===== src/rtl/ab_cond_pkg.sv =====
// Shared types and default parameters for the A/B input conditioner.
// Optional glitch counters are enabled with AB_GLITCH_COUNT_EN.
package ab_cond_pkg;

   // Bit 1 of the encoding equals the accepted output level.
   typedef enum logic [1:0] {
      LOW     = 2'b00,
      WAIT_HI = 2'b01,
      HIGH    = 2'b10,
      WAIT_LO = 2'b11
   } deb_state_t;

   localparam int unsigned DEB_CYCLES_DEFAULT = 4;
   localparam int unsigned CNT_W_DEFAULT      = 8;

endpackage


===== src/rtl/debounce_chan.sv =====
// One conditioner channel: two-flop synchroniser, debounce FSM, edge strobes.
// AB_GLITCH_COUNT_EN adds a saturating count of aborted transitions.
module debounce_chan
   import ab_cond_pkg::*;
#(
   parameter int unsigned DEB_CYCLES = DEB_CYCLES_DEFAULT,
   parameter int unsigned CNT_W      = CNT_W_DEFAULT
) (
   input  logic             clk,
   input  logic             rst_n,
   input  logic             raw,
`ifdef AB_GLITCH_COUNT_EN
   input  logic             glitch_clr,
   output logic [CNT_W-1:0] glitch,
`endif
   output logic             out,
   output logic             rise,
   output logic             fall
);

   if (DEB_CYCLES < 1 || (DEB_CYCLES >> CNT_W) != 0) begin : g_bad_cfg
      $error("debounce_chan: DEB_CYCLES must be in 1 .. 2**CNT_W-1");
   end

   localparam logic [CNT_W-1:0] CntLast = CNT_W'(DEB_CYCLES - 1);
   localparam bit               Direct  = (DEB_CYCLES == 1);

   logic             s1_q, s2_q;
   deb_state_t       state_q, state_d;
   logic [CNT_W-1:0] cnt_q, cnt_d;
   logic             out_q, out_d;
   logic             rise_q, rise_d;
   logic             fall_q, fall_d;

   always_comb begin
      state_d = state_q;
      cnt_d   = cnt_q;
      out_d   = out_q;
      rise_d  = 1'b0;
      fall_d  = 1'b0;
      unique case (state_q)
         LOW: begin
            if (s2_q) begin
               if (Direct) begin
                  state_d = HIGH;
                  out_d   = 1'b1;
                  rise_d  = 1'b1;
               end else begin
                  state_d = WAIT_HI;
                  cnt_d   = CNT_W'(1);
               end
            end
         end
         WAIT_HI: begin
            if (!s2_q) begin
               state_d = LOW;
               cnt_d   = '0;
            end else if (cnt_q == CntLast) begin
               state_d = HIGH;
               cnt_d   = '0;
               out_d   = 1'b1;
               rise_d  = 1'b1;
            end else begin
               cnt_d = cnt_q + CNT_W'(1);
            end
         end
         HIGH: begin
            if (!s2_q) begin
               if (Direct) begin
                  state_d = LOW;
                  out_d   = 1'b0;
                  fall_d  = 1'b1;
               end else begin
                  state_d = WAIT_LO;
                  cnt_d   = CNT_W'(1);
               end
            end
         end
         WAIT_LO: begin
            if (s2_q) begin
               state_d = HIGH;
               cnt_d   = '0;
            end else if (cnt_q == CntLast) begin
               state_d = LOW;
               cnt_d   = '0;
               out_d   = 1'b0;
               fall_d  = 1'b1;
            end else begin
               cnt_d = cnt_q + CNT_W'(1);
            end
         end
         default: begin
            state_d = LOW;
            cnt_d   = '0;
            out_d   = 1'b0;
         end
      endcase
   end

   always_ff @(posedge clk or negedge rst_n) begin
      if (!rst_n) begin
         s1_q    <= 1'b0;
         s2_q    <= 1'b0;
         state_q <= LOW;
         cnt_q   <= '0;
         out_q   <= 1'b0;
         rise_q  <= 1'b0;
         fall_q  <= 1'b0;
      end else begin
         s1_q    <= raw;
         s2_q    <= s1_q;
         state_q <= state_d;
         cnt_q   <= cnt_d;
         out_q   <= out_d;
         rise_q  <= rise_d;
         fall_q  <= fall_d;
      end
   end

   assign out  = out_q;
   assign rise = rise_q;
   assign fall = fall_q;

`ifdef AB_GLITCH_COUNT_EN
   logic             abort;
   logic [CNT_W-1:0] glitch_q;

   // A WAIT state seeing the current level again means the pulse was too short.
   assign abort = ((state_q == WAIT_HI) && !s2_q) || ((state_q == WAIT_LO) && s2_q);

   always_ff @(posedge clk or negedge rst_n) begin
      if (!rst_n) begin
         glitch_q <= '0;
      end else if (glitch_clr) begin
         glitch_q <= '0;
      end else if (abort && (glitch_q != '1)) begin
         glitch_q <= glitch_q + CNT_W'(1);
      end
   end

   assign glitch = glitch_q;
`endif

endmodule


===== src/rtl/ab_input_conditioner.sv =====
// Synchronises and debounces the two raw inputs feeding the AND gate.
// AB_GLITCH_COUNT_EN exposes per-channel aborted-transition counters.
module ab_input_conditioner
   import ab_cond_pkg::*;
#(
   parameter int unsigned DEB_CYCLES = DEB_CYCLES_DEFAULT,
   parameter int unsigned CNT_W      = CNT_W_DEFAULT
) (
   input  logic             clk,
   input  logic             rst_n,
   input  logic             a_raw,
   input  logic             b_raw,
`ifdef AB_GLITCH_COUNT_EN
   input  logic             glitch_clr,
   output logic [CNT_W-1:0] a_glitch,
   output logic [CNT_W-1:0] b_glitch,
`endif
   output logic             a_out,
   output logic             b_out,
   output logic             a_rise,
   output logic             a_fall,
   output logic             b_rise,
   output logic             b_fall
);

   debounce_chan #(
      .DEB_CYCLES (DEB_CYCLES),
      .CNT_W      (CNT_W)
   ) u_chan_a (
      .clk        (clk),
      .rst_n      (rst_n),
      .raw        (a_raw),
`ifdef AB_GLITCH_COUNT_EN
      .glitch_clr (glitch_clr),
      .glitch     (a_glitch),
`endif
      .out        (a_out),
      .rise       (a_rise),
      .fall       (a_fall)
   );

   debounce_chan #(
      .DEB_CYCLES (DEB_CYCLES),
      .CNT_W      (CNT_W)
   ) u_chan_b (
      .clk        (clk),
      .rst_n      (rst_n),
      .raw        (b_raw),
`ifdef AB_GLITCH_COUNT_EN
      .glitch_clr (glitch_clr),
      .glitch     (b_glitch),
`endif
      .out        (b_out),
      .rise       (b_rise),
      .fall       (b_fall)
   );

endmodule


===== config.mk =====
export PLATFORM = ihp-sg13g2
export DESIGN_NAME = ab_input_conditioner
export DESIGN_NICKNAME = d
export VERILOG_FILES = /design/src/rtl/ab_cond_pkg.sv /design/src/rtl/debounce_chan.sv /design/src/rtl/ab_input_conditioner.sv
export SDC_FILE = /design/constraint.sdc
export NUM_CORES = 1
export LEC_CHECK = 0
export ABC_AREA = 1
export BUFFER_PORTS_ARGS = -buffer_cell sg13g2_buf_2
export CAP_MARGIN = 20
export CORE_UTILIZATION = 45
export CTS_CLUSTER_SIZE = 7
export DETAILED_ROUTE_END_ITERATION = 6
export HOLD_SLACK_MARGIN = 0.15
export PLACE_DENSITY = 0.62
export SYNTH_ARGS = -nofsm -noshare
export SYNTH_HDL_FRONTEND = slang
export SYNTH_HIERARCHICAL = 1
export SYNTH_SLANG_ARGS = --single-unit

===== constraint.sdc =====
create_clock -name clk -period 1.3 [get_ports clk]
set_input_delay 0.065 -clock clk [delete_from_list [all_inputs] [get_ports clk]]
set_output_delay 0.065 -clock clk [all_outputs]
set_load 0.01 [all_outputs]

Word-level counts from Yosys, hierarchy flattened
Cells that the tools add are included.
{"block": "classes", "mux": 46, "n_eq_ne": 24, "addsub": 2, "reduce_logical": 10}
{"cell": "8-bit 2-to-1 mux", "n": 10}
{"cell": "8-bit one-hot mux with 4 select lines", "n": 2}
{"cell": "2-bit 2-to-1 mux", "n": 12}
{"cell": "1-bit 2-to-1 mux", "n": 18}
{"cell": "8-bit by 1-bit adder with 8-bit output (second input constant)", "n": 2}
{"cell": "8-bit by 2-bit equality test with 1-bit output (second input constant)", "n": 2}
{"cell": "2-bit by 1-bit inequality test with 1-bit output (second input constant)", "n": 8}
{"cell": "2-bit one-hot mux with 4 select lines", "n": 2}
{"cell": "5-bit AND reduction", "n": 2}
{"cell": "2-bit equality test (second input constant)", "n": 4}
{"cell": "2-bit inequality test (second input constant)", "n": 4}
{"cell": "4-bit AND reduction", "n": 2}
{"cell": "3-bit by 1-bit inequality test with 1-bit output (second input constant)", "n": 2}
{"cell": "3-bit inequality test (second input constant)", "n": 2}
{"cell": "2-bit by 1-bit equality test with 1-bit output (second input constant)", "n": 2}
{"cell": "2-bit logical NOT", "n": 2}
{"cell": "1-bit one-hot mux with 2 select lines", "n": 2}
{"cell": "2-bit AND reduction", "n": 2}
{"cell": "2-bit nonzero test", "n": 2}
{"block": "totals", "wordCells": 96, "regBits": 30, "inputBits": 4, "out_inout_bits": 6}

Longest topological paths before layout
Gate-level depths: netlist of the first run.
{"block": "logic_depth", "depth_word": 4, "ltp_mapped": 7, "depth_no_buf": 7}

Hierarchy
Netlist of the first run, hierarchy kept.
{"mod": "debounce_chan", "n_inst": 2, "seq_area_each_um2": 734.8, "area_each_um2": 1233.8, "cells_each": 74}

Worst setup path after synthesis of the first run
Ideal clock, no wire load.
{"block": "synth_path", "path_type": "reg2reg", "from": "register u_chan_a.s2_q", "to": "register u_chan_a.cnt_q[7]", "arrival_time_ns": 0.780, "required_time_ns": 1.181, "period_less_slack_ns": 0.899, "path_buffers": 0, "slack_ns": 0.401, "stages_incl_launch_ff": 7, "setup_ns": 0.119, "cell_sequence": "dfrbpq_1 xor2_1 nand2_2 nor3_2 nand2_2 nand2b_2 nor2b_2"}
{"block": "synth_via", "elab_chain_len": 2, "elab_cells_between_ends": 6, "classes_between": "eq/ne (2); mux (3); reduce/logical (1)"}
{"item": "from (decl)", "line": "debounce_chan.sv:28", "text": "logic s1_q, s2_q;"}
{"item": "from (signal assigned)", "line": "debounce_chan.sv:111", "text": "s2_q <= s1_q;"}
{"item": "8-bit 2-to-1 mux (tied with other cells)", "line": "debounce_chan.sv:80", "text": "if (s2_q) begin"}
{"item": "8-bit one-hot mux with 4 select lines or 2-bit AND reduction (tied branches)"}
{"item": "to (signal assigned)", "line": "debounce_chan.sv:113", "text": "cnt_q <= cnt_d;"}
{"item": "to (decl)", "line": "debounce_chan.sv:30", "text": "logic [CNT_W-1:0] cnt_q, cnt_d;"}
Several ways; a longest one is shown, not always the timed one.
A chain may end at the register's enable or synchronous reset.

Worst setup path after layout of the first run
Same ends and word-level chain as after synthesis.

==> results of run 1 <==
path summary, 6_finish.rpt:
check	end	slack [ps]	start	cells past startpoint
min reg2reg	u_chan_b/s2_q$_DFF_PN0_	200	u_chan_b/s1_q$_DFF_PN0_	0
max	u_chan_a/cnt_q[7]$_DFFE_PN0P_	280	u_chan_a/s2_q$_DFF_PN0_	6
max reg2reg	u_chan_a/cnt_q[7]$_DFFE_PN0P_	280	u_chan_a/s2_q$_DFF_PN0_	6
min in group asynchronous	u_chan_a/s1_q$_DFF_PN0_	420	rst_n	2
max in group asynchronous	u_chan_a/cnt_q[5]$_DFFE_PN0P_	570	rst_n	3
min	u_chan_b/s2_q$_DFF_PN0_	200	u_chan_b/s1_q$_DFF_PN0_	0
layout make-up:
type,count,area [µm²]
timing repair buffer,16,160
fill,298,2510
clock buffer,9,131
multi-input combinational,94,867
inverter,24,131
sequential,30,1470
clock inverter,2,10.9
sequential cells by signal, summed over array words and instances (netlist names):
register          cells
u_chan_b/rise         1
u_chan_a/cnt_q        8
u_chan_b/s1_q         1
u_chan_a/out          1
u_chan_b/s2_q         1
u_chan_b/state_q      2
u_chan_a/s2_q         1
u_chan_b/out          1
u_chan_a/rise         1
u_chan_b/fall         1
u_chan_b/cnt_q        8
u_chan_a/s1_q         1
u_chan_a/fall         1
u_chan_a/state_q      2
power by group through the flow:
| stage | Clock [mW] | Sequential [mW] | Combinational [mW] |
|---|---|---|---|
| 2_1_floorplan | 0 | 1.55 | 0.337 |
| 3_3_place_gp | 0 | 1.55 | 0.444 |
| 3_5_place_dp | 0 | 1.56 | 0.447 |
| 4_1_cts | 0.490 | 1.54 | 0.462 |
| 5_1_grt | 0.535 | 1.56 | 0.530 |
| 6_report | 0.469 | 1.54 | 0.459 |
cells by family after synthesis:
| group | synth area share, % |
|---|---|
| flip-flops | 59.6 |
| buffers and inverters | 5.29 |
| AO/OA/AOI/OAI | 7.35 |
| XOR/XNOR | 2.35 |
| AND/OR/NAND/NOR | 25.4 |
stage by stage:
| step | setup WS, ps | hold slack, ps | cells | total power [mW] |
|---|---|---|---|---|
| after floorplan | 401 | 97.2 | 148 | 1.89 |
| after global placement | 308 | 156 | 161 | 2.00 |
| after detailed placement | 294 | 158 | 161 | 2.01 |
| after CTS | 277 | 196 | 175 | 2.50 |
| after global routing | 163 | 205 | 175 | 2.62 |
| final | 277 | 197 | 175 | 2.47 |
per-layer routing:
layer	vias up	GRT usage [%]	part of all wire [%]
Metal5	-	0	0
Metal4	0	0	0.47
Metal2	403	11.4	57
Metal1	543	-	-
Metal3	6	6.98	42
layout by cell type, fill, tap and decap left out, types with 3 or more instances in the layout:
| master | instances |
|---|---|
| sg13g2_o21ai_1 | 8 |
| sg13g2_nand2_2 | 6 |
| sg13g2_a21oi_1 | 12 |
| sg13g2_buf_1 | 4 |
| sg13g2_buf_4 | 9 |
| sg13g2_dlygate4sd3_1 | 3 |
| sg13g2_dfrbpq_1 | 30 |
| sg13g2_nor2_1 | 12 |
| sg13g2_inv_1 | 26 |
| sg13g2_nand3_1 | 8 |
| sg13g2_buf_2 | 9 |
| sg13g2_nand2_1 | 30 |
what timing repair did:
item,4_1_cts,5_1_grt
hold endpoints to repair,4,0
gates resized for setup,0,0
hold buffers,3,0
setup buffers,0,0
==> flow_summary_export.csv, run 1 <==
group,metric,value,unit
yosys,library_cells_used_by_synthesis,17,
critical_path,most_repeated_library_cell_on_the_critical_path,"sg13g2_nand2_2",
global_route,congestion_overflow_gr,0,
critical_path,critical_path.slowest_cell,"sg13g2_xor2_1",
run,timing.max_cap.violations,0,
critical_path,worst-path-max-fanout,6,
yosys,synth.ff_latch_count,30,
timing,worst_slew_pin_tran,254,ps
global_route,grt.total_usage,4.45,%
finish,syn_to_final_growth,12.2,%
route,detail_route.wirelength.metal2,1820,µm
timing,final.setup_skew,2.68,ps
clock_tree,cts_made_buffers,9,
floorplan,coreArea,0.00527,mm²
power_and_ir_drop,power_leakage,170,nW
timing,timing.slew.headroom,89.9,%
yosys,synthesis.area,0.00247,mm²
critical_path,required,1400,ps
floorplan,start_util,46.8,%
power_and_ir_drop,power.share.sequential,62.4,%
yosys,synth.largest_area_cell,"sg13g2_dfrbpq_1",
timing,unrepaired_setup_endpoints_after_global_routing,"false",
status,status,"complete, no violations",
yosys,synth_seq_area_share,59.6,%
route,detailedRoute.firstPassIterationCount,4,
finish,postLayoutCellArea,0.00277,mm²
global_route,via_count_of_the_first_global_routing_pass,1027,
floorplan,num_io_pins,10,
power_and_ir_drop,power.switching_fraction,23.2,%
critical_path,critical_path_class,"reg2reg",
place,postPlaceCellArea,0.00258,mm²
finish,design.final.nets,179,
floorplan,die_height,109,µm
clock_tree,max-clock-path-buffers,2,
floorplan,design.die.area,0.0119,mm²
clock_tree,clock_latency,210,ps
place,global_placer_s_final_weighted_congestion,0.465,
route,dr_wl_metal3,1350,µm
finish,layout.core_utilization,52.5,%
global_route,grt_antenna_before_repair,0,
route,post_drt_via_cell_ratio,5.44,
critical_path,worstSetupEndpointType,"register",
route,final_antenna_net_count,0,
yosys,synth_top_area_share,59.6,%
clock_tree,cts.reportedPaths.clkPinSlew,40,ps
clock_tree,clock_sinks,30,
clock_tree,cts-htree-levels,3,
floorplan,n_tap_cell,0,
timing,period_minus_slack,1020,ps
route,drt_first_iter_violations,21,
timing,final-setup-viol-count,0,
power_and_ir_drop,power_frac_clock,19.0,%
yosys,postSynthCellCount,148,
finish,fraction_of_layout_cells_with_a_size_suffix_above_1,18.3,%
critical_path,number_of_buffer_and_inverter_instances_along_the_worst_setup_path,0,
global_route,largest_net_degree_at_the_start_of_global_routing,9,
power_and_ir_drop,pwr_density_cell,892,mW/mm²
clock_tree,root_buffer,"sg13g2_buf_4",
power_and_ir_drop,net-switching-power,573,µW
finish,antenna_cells,0,
place,number_of_port_buffers,9,
power_and_ir_drop,internal-power,1.90,mW
timing,period_share,78.7,%
min_path,min-delay-path-class,"reg2reg",
yosys,synth_top_flop_cell,"sg13g2_dfrbpq_1",
timing,max_freq,978,MHz
global_route,wire_length_of_the_first_global_routing_pass,5630,µm
floorplan,die_w,109,µm
timing,fin_setup_tns,0,ps
critical_path,crit_chain,"xor2_1, nand2_2, nor3_2, nand2_2, nand2b_2, nor2b_2",
route,drc,0,
place,dpl.hpwl,2330,µm
clock_tree,tritoncts_clock_tree,"built",
power_and_ir_drop,power.share.combinational,18.6,%
timing,number_of_failing_hold_endpoints_at_the_final_stage,0,
yosys,avgSynthCellArea,16.7,µm²
power_and_ir_drop,vdd_drop_max,22.6,mV
route,metal4_layer_wire_length_in_the_routed_design,15,µm
critical_path,path_delay_family,"simple AND/OR/NAND/NOR gates",
route,vias,952,
critical_path,arrival,1120,ps
critical_path,start_kind,"register",
yosys,ys.warnings.count,5,
timing,fanout_violations,0,
yosys,synthesis.nets,152,
floorplan,fp-row-count,19,
timing,drv_slew,0,
critical_path,slowest_delay,260,ps
yosys,synthTopCellsByCount,"30 x sg13g2_dfrbpq_1, 30 x sg13g2_nand2_1, 24 x sg13g2_inv_1, 12 x sg13g2_a21oi_1, 12 x sg13g2_nor2_1",
route,wl_per_cell,18.2,µm
yosys,yosys-top-cells-area,"sg13g2_dfrbpq_1 60%, sg13g2_nand2_1 8.8%, sg13g2_inv_1 5.3%",
route,drt_wl_total,3190,µm
No activity file was read; power rests on OpenSTA's default activity.
==> inputs of run 2 (changes only) <==
--- a/config.mk
+++ b/config.mk
@@ -12,7 +12,7 @@
 export CTS_CLUSTER_SIZE = 7
 export DETAILED_ROUTE_END_ITERATION = 6
 export HOLD_SLACK_MARGIN = 0.15
-export PLACE_DENSITY = 0.62
+export PLACE_DENSITY = 0.64
 export SYNTH_ARGS = -nofsm -noshare
 export SYNTH_HDL_FRONTEND = slang
 export SYNTH_HIERARCHICAL = 1
==> constraint.sdc (replaced) <==
create_clock -name clk -period 0.9 [get_ports clk]
set_input_delay 0.045 -clock clk [delete_from_list [all_inputs] [get_ports clk]]
set_output_delay 0.045 -clock clk [all_outputs]
set_load 0.01 [all_outputs]
==> run 2 against run 1 <==
  * The run now ends with negative setup slack unresolved
  * Hold slack got worse by 3.8 ps
  * Final area is 13% higher
  * Clock skew grew 0.53 ps
  * Cell count grew 17%
  * Non-clock buffer count up 30
  * Clock power up 41%
  * Power increased by 58%
  * Sequential power up 47%
  * Flip-flop and latch count unchanged
  * Sequential share of layout area decreased by 5.8 points
  * Largest cell class unchanged
  * Largest power group unchanged
==> flow_summary_export.csv, run 2 (synthesized netlist as in run 1, its figures left out) <==
group,metric,value,unit
status,status,"finished, violations left",
status,failing_checks,"negative setup slack",
route,drt_wl_total,3640,µm
power_and_ir_drop,power.share.sequential,57.8,%
floorplan,n_tap_cell,0,
floorplan,die_w,109,µm
floorplan,coreArea,0.00527,mm²
route,drc,0,
min_path,min-delay-path-class,"reg2reg",
place,number_of_port_buffers,9,
min_path,hold_depth,0,
timing,timing.slew.headroom,91.5,%
power_and_ir_drop,internal-power,2.92,mW
finish,fraction_of_layout_cells_with_a_size_suffix_above_1,38.5,%
critical_path,worst-path-max-fanout,3,
clock_tree,clock_latency,210,ps
timing,number_of_failing_hold_endpoints_at_the_final_stage,0,
critical_path,start_kind,"register",
clock_tree,max-clock-path-buffers,2,
route,wl_per_cell,17.8,µm
finish,layout_common_cells,"25 x sg13g2_buf_1, 23 x sg13g2_inv_1, 23 x sg13g2_nand2_2, 23 x sg13g2_dfrbpq_1, 18 x sg13g2_buf_2",
timing,final.setup_skew,3.21,ps
critical_path,crit_chain,"xor2_1, nand2_2, nor3_2, nand2_2, buf_1, nand2_2, a21oi_2",
finish,layout.core_utilization,59.4,%
critical_path,worstSetupEndpointType,"register",
critical_path,critical_path_class,"reg2reg",
timing,final-setup-viol-count,9,
finish,antenna_cells,0,
finish,syn_to_final_growth,27.0,%
power_and_ir_drop,power_leakage,152,nW
route,detailedRoute.firstPassIterationCount,4,
clock_tree,clock_sinks,30,
global_route,grt_most_used_layer,"Metal2",
route,vias,1062,
floorplan,design.die.area,0.0119,mm²
timing,hold-worst-slack,193,ps
critical_path,timing.reg2reg.worst_path_depth,7,
clock_tree,cts-htree-levels,3,
global_route,via_count_of_the_first_global_routing_pass,1104,
timing,period_share,106,%
critical_path,arrival,1050,ps
timing,period_minus_slack,950,ps
timing,layout_setup_ws,-50.3,ps
run,timing.max_cap.violations,0,
floorplan,num_io_pins,10,
finish,design.final.nets,209,
critical_path,most_repeated_library_cell_on_the_critical_path,"sg13g2_nand2_2",
route,final_antenna_net_count,0,
power_and_ir_drop,power.switching_fraction,25.0,%
finish,layout_commonest_cell,"sg13g2_buf_1",
power_and_ir_drop,pwr_density_cell,1250,mW/mm²
timing,drv_slew,0,
critical_path,reg2reg_slack,-50,ps
floorplan,die_height,109,µm
global_route,grt_util_metal4,0,%
critical_path,required,1000,ps
clock_tree,tritoncts_clock_tree,"built",
clock_tree,root_buffer,"sg13g2_buf_4",
critical_path,critical_path.slowest_cell,"sg13g2_dfrbpq_2",
timing,worst_slew_pin_tran,212,ps
route,drt_first_iter_violations,36,
power_and_ir_drop,vdd_drop_max,7.38,mV
timing,max_freq,1050,MHz
global_route,grt_antenna_before_repair,0,
finish,largest_registers,"u_chan_a/cnt_q x8, u_chan_b/cnt_q x8",
power_and_ir_drop,power.share.combinational,25.3,%
global_route,congestion_overflow_gr,0,
power_and_ir_drop,net-switching-power,977,µW
global_route,grt.total_usage,4.66,%
global_route,largest_net_degree_at_the_start_of_global_routing,9,
power_and_ir_drop,power_frac_clock,16.9,%
timing,fanout_violations,0,
route,post_drt_via_cell_ratio,5.18,
floorplan,start_util,46.8,%
place,global_placer_s_final_weighted_congestion,0.459,
clock_tree,cts_made_buffers,9,
floorplan,fp-row-count,19,
global_route,global_route_track_usage_on_metal2,13.2,%
clock_tree,cts.reportedPaths.clkPinSlew,40,ps
critical_path,slowest_delay,190,ps
place,dpl.hpwl,2600,µm
global_route,wire_length_of_the_first_global_routing_pass,6190,µm
global_route,metal3_usage,6.39,%
timing,unrepaired_setup_endpoints_after_global_routing,"true",
run 2: power groups by stage:
stage | sequential, mW | combinational, mW | clock [mW]
6_report | 2.26 | 0.987 | 0.659
5_1_grt | 2.27 | 1.11 | 0.743
4_1_cts | 2.23 | 0.803 | 0.687
3_5_place_dp | 2.24 | 0.755 | 0
3_3_place_gp | 2.24 | 0.711 | 0
2_1_floorplan | 2.24 | 0.486 | 0
run 2: metal layers:
layer | vias up | routed length, µm
Metal1 | 608 | -
Metal2 | 441 | 2280
Metal3 | 13 | 1310
Metal4 | 0 | 54
Metal5 | - | 0
run 2: stage by stage:
| stage | total power, mW | cells | cell area, µm² | setup TNS, ps | setup slack [ps] |
|---|---|---|---|---|---|
| after floorplan | 2.72 | 148 | 2470 | 0 | 0.826 |
| after global placement | 2.95 | 177 | 2700 | 0 | 1.16 |
| after detailed placement | 3.00 | 177 | 2700 | -115 | -53.0 |
| after CTS | 3.72 | 194 | 2920 | -69.2 | -35.2 |
| after global routing | 4.12 | 205 | 3130 | -1100 | -118 |
| final | 3.90 | 205 | 3130 | -171 | -50.3 |
run 2: area by class of cell:
cell class	count	area [µm²]
clock buffers	9	131
clock inverters	2	10.9
flip-flops and latches	30	1480
fillers	275	2140
multi-input cells	94	980
inverters	24	136
repair buffers	46	394
run 2: path summary, 6_finish.rpt:
check | from | endpoint
setup / recovery | u_chan_b/s2_q$_DFF_PN0_ | u_chan_b/cnt_q[6]$_DFFE_PN0P_
max in group asynchronous | rst_n | u_chan_a/fall$_DFF_PN0_
setup reg to reg | u_chan_b/s2_q$_DFF_PN0_ | u_chan_b/cnt_q[6]$_DFFE_PN0P_
hold / removal | u_chan_b/s1_q$_DFF_PN0_ | u_chan_b/s2_q$_DFF_PN0_
hold reg to reg | u_chan_b/s1_q$_DFF_PN0_ | u_chan_b/s2_q$_DFF_PN0_
min in group asynchronous | rst_n | u_chan_a/cnt_q[4]$_DFFE_PN0P_
run 2: what timing repair did:
action	CTS	global route
hold endpoints to repair	6	0
gates resized for setup	2	43
cloned	0	0
endpoints found under the setup margin	8	22
hold buffers	3	0
pin swaps	3	20
setup buffers	3	11
run 2: worst max-delay path: cells and delay by family (launching register included):
family	cells	cell delay [ps]
AND/OR/NAND/NOR	4	370
flip-flops	1	190
XOR/XNOR	1	170
AO/OA/AOI/OAI	1	30
buffers and inverters	1	80
==> inputs of run 3 (changes only) <==
--- a/config.mk
+++ b/config.mk
@@ -12,7 +12,7 @@
 export CTS_CLUSTER_SIZE = 7
 export DETAILED_ROUTE_END_ITERATION = 6
 export HOLD_SLACK_MARGIN = 0.15
-export PLACE_DENSITY = 0.64
+export PLACE_DENSITY = 0.78
 export SYNTH_ARGS = -nofsm -noshare
 export SYNTH_HDL_FRONTEND = slang
 export SYNTH_HIERARCHICAL = 1
==> run 3 against run 2 <==
  * The run still ends with negative setup slack unresolved
  * Clock power increased by 1%
  * Critical path type unchanged
  * Hold slack gained 4.8 ps
  * Maximum frequency down 1.2%
  * Core utilization is 0.34 points lower
==> flow_summary_export.csv, run 3 (synthesized netlist as in run 1, its figures left out) <==
group,metric,value,unit
status,status,"finished, violations left",
status,failing_checks,"negative setup slack",
timing,fanout_violations,0,
global_route,congestion_overflow_gr,0,
route,metal4_layer_wire_length_in_the_routed_design,122,µm
clock_tree,max-clock-path-buffers,2,
place,dpl.hpwl,2700,µm
route,dr_wl_metal3,1390,µm
min_path,holdCritStartpoint,"u_chan_b/s1_q$_DFF_PN0_",
place,dp.cells,176,
floorplan,fp-row-count,19,
critical_path,worst-path-max-fanout,3,
global_route,largest_net_degree_at_the_start_of_global_routing,9,
finish,layout_commonest_cell,"sg13g2_nand2_2",
critical_path,arrival,1060,ps
finish,largest_registers,"u_chan_a/cnt_q x8, u_chan_b/cnt_q x8",
min_path,min-delay-path-class,"reg2reg",
floorplan,die_w,109,µm
critical_path,critical_path_class,"reg2reg",
place,number_of_port_buffers,9,
timing,hold-worst-slack,198,ps
global_route,grt.total_usage,4.69,%
global_route,grt_antenna_before_repair,0,
route,drc,0,
timing,layout_setup_ws,-61.6,ps
clock_tree,clock_latency,210,ps
floorplan,die_height,109,µm
critical_path,timing.reg2reg.worst_path_depth,6,
critical_path,reg2reg_slack,-60,ps
clock_tree,root_buffer,"sg13g2_buf_4",
power_and_ir_drop,net-switching-power,984,µW
timing,final-setup-viol-count,6,
timing,fin_setup_tns,-141,ps
power_and_ir_drop,power_frac_clock,17.0,%
floorplan,design.die.area,0.0119,mm²
power_and_ir_drop,pwr_density_cell,1260,mW/mm²
min_path,hold_depth,0,
timing,period_minus_slack,962,ps
critical_path,crit-reg2reg-launch,"u_chan_a/state_q[1]$_DFFE_PN0P_",
timing,number_of_failing_hold_endpoints_at_the_final_stage,0,
route,detail_route.wirelength.metal2,2540,µm
power_and_ir_drop,power.switching_fraction,25.1,%
timing,drv_slew,0,
route,drt_first_iter_violations,63,
route,post_drt_via_cell_ratio,5.63,
finish,fraction_of_layout_cells_with_a_size_suffix_above_1,41.0,%
power_and_ir_drop,vdd_drop_max,25.1,mV
finish,postLayoutCellArea,0.00312,mm²
clock_tree,cts_made_buffers,9,
route,detailedRoute.firstPassIterationCount,4,
finish,final_cell_count_no_fill,200,
timing,period_share,107,%
place,postPlaceCellArea,0.00269,mm²
critical_path,worstSetupEndpointType,"register",
timing,final.setup_skew,4.45,ps
power_and_ir_drop,power.share.combinational,25.1,%
floorplan,num_io_pins,10,
critical_path,required,990,ps
finish,antenna_cells,0,
route,drt_wl_total,4060,µm
power_and_ir_drop,internal-power,2.93,mW
finish,syn_to_final_growth,26.2,%
power_and_ir_drop,power.share.sequential,57.9,%
route,vias,1126,
min_path,hold_end,"u_chan_b/s2_q$_DFF_PN0_",
finish,design.final.nets,204,
clock_tree,cts-htree-levels,3,
power_and_ir_drop,post-layout-total-power,3.92,mW
finish,number_of_filler_instances_in_the_final_layout,254,
route,final_antenna_net_count,0,
floorplan,start_util,46.8,%
clock_tree,cts.reportedPaths.clkPinSlew,40,ps
critical_path,start_kind,"register",
run,timing.max_cap.violations,0,
global_route,via_count_of_the_first_global_routing_pass,1076,
critical_path,reg2reg_to,"u_chan_a/cnt_q[7]$_DFFE_PN0P_",
clock_tree,clock_sinks,30,
timing,unrepaired_setup_endpoints_after_global_routing,"true",
route,wl_per_cell,20.3,µm
place,global_placer_s_final_weighted_congestion,0.453,
global_route,wire_length_of_the_first_global_routing_pass,6110,µm
clock_tree,tritoncts_clock_tree,"built",
finish,layout_common_cells,"23 x sg13g2_nand2_2, 22 x sg13g2_inv_1, 21 x sg13g2_buf_1",
timing,worst_slew_pin_tran,233,ps
timing,max_freq,1040,MHz
timing,timing.slew.headroom,90.7,%
power_and_ir_drop,power_leakage,159,nW
floorplan,n_tap_cell,0,
floorplan,coreArea,0.00527,mm²
## run 3: layer usage
metal,GRT usage (%),vias to the layer above,share of wire [%]
Metal1,-,595,-
Metal2,13.3,505,63
Metal3,6.39,26,34
Metal4,0,0,3.0
Metal5,0,-,0
## run 3: worst max-delay path by stage
stage	start	endpoint	slack (ps)	depth (start not counted)
after floorplan	u_chan_a/s2_q$_DFF_PN0_	u_chan_a/cnt_q[7]$_DFFE_PN0P_	0.8	6
after global placement	u_chan_b/s2_q$_DFF_PN0_	u_chan_b/cnt_q[7]$_DFFE_PN0P_	10	6
after detailed placement	u_chan_a/cnt_q[1]$_DFFE_PN0P_	u_chan_a/cnt_q[7]$_DFFE_PN0P_	-40	7
after CTS	u_chan_a/state_q[1]$_DFFE_PN0P_	u_chan_a/cnt_q[7]$_DFFE_PN0P_	-30	6
after global routing	u_chan_a/state_q[1]$_DFFE_PN0P_	u_chan_a/cnt_q[7]$_DFFE_PN0P_	-110	6
final	u_chan_a/state_q[1]$_DFFE_PN0P_	u_chan_a/cnt_q[7]$_DFFE_PN0P_	-60	6
## run 3: final cells by class
class	count	area [µm²]	area share, %
clock buffers	9	131	4.19
clock inverters	2	10.9	0.349
inverters	24	142	4.54
multi-input cells	94	971	31.2
flip-flops and latches	30	1490	47.9
repair buffers	41	370	11.9
## run 3: timing repair
action | in CTS | in global routing
hold buffers | 3 | 0
endpoints found under the hold margin | 6 | 0
resized for setup | 3 | 48
pin swaps | 1 | 18
setup buffers | 2 | 9
setup endpoints to repair | 3 | 20
## run 3: critical path, cell delays in order (launching register included)
cell and delay [ps]:
sg13g2_dfrbpq_2 190, sg13g2_xor2_1 160, sg13g2_nand2_2 100, sg13g2_nor3_2 160
sg13g2_nand2_2 110, sg13g2_nand2b_2 40, sg13g2_nor2b_2 90
## run 3: power by group through the flow
stage,Sequential (mW),Clock (mW),Combinational (mW)
2_1_floorplan,2.24,0,0.486
3_3_place_gp,2.24,0,0.699
3_5_place_dp,2.25,0,0.739
4_1_cts,2.23,0.681,0.761
5_1_grt,2.28,0.748,1.10
6_report,2.27,0.666,0.984
## run 3: metrics by stage
| stage | setup WS, ps | util (%) |
|---|---|---|
| final | -61.6 | 59.1 |
| after floorplan | 0.826 | - |
| after detailed placement | -37.0 | 51.0 |
| after global routing | -112 | 59.1 |
| after CTS | -31.8 | 55.1 |
| after global placement | 12.2 | 51.0 |
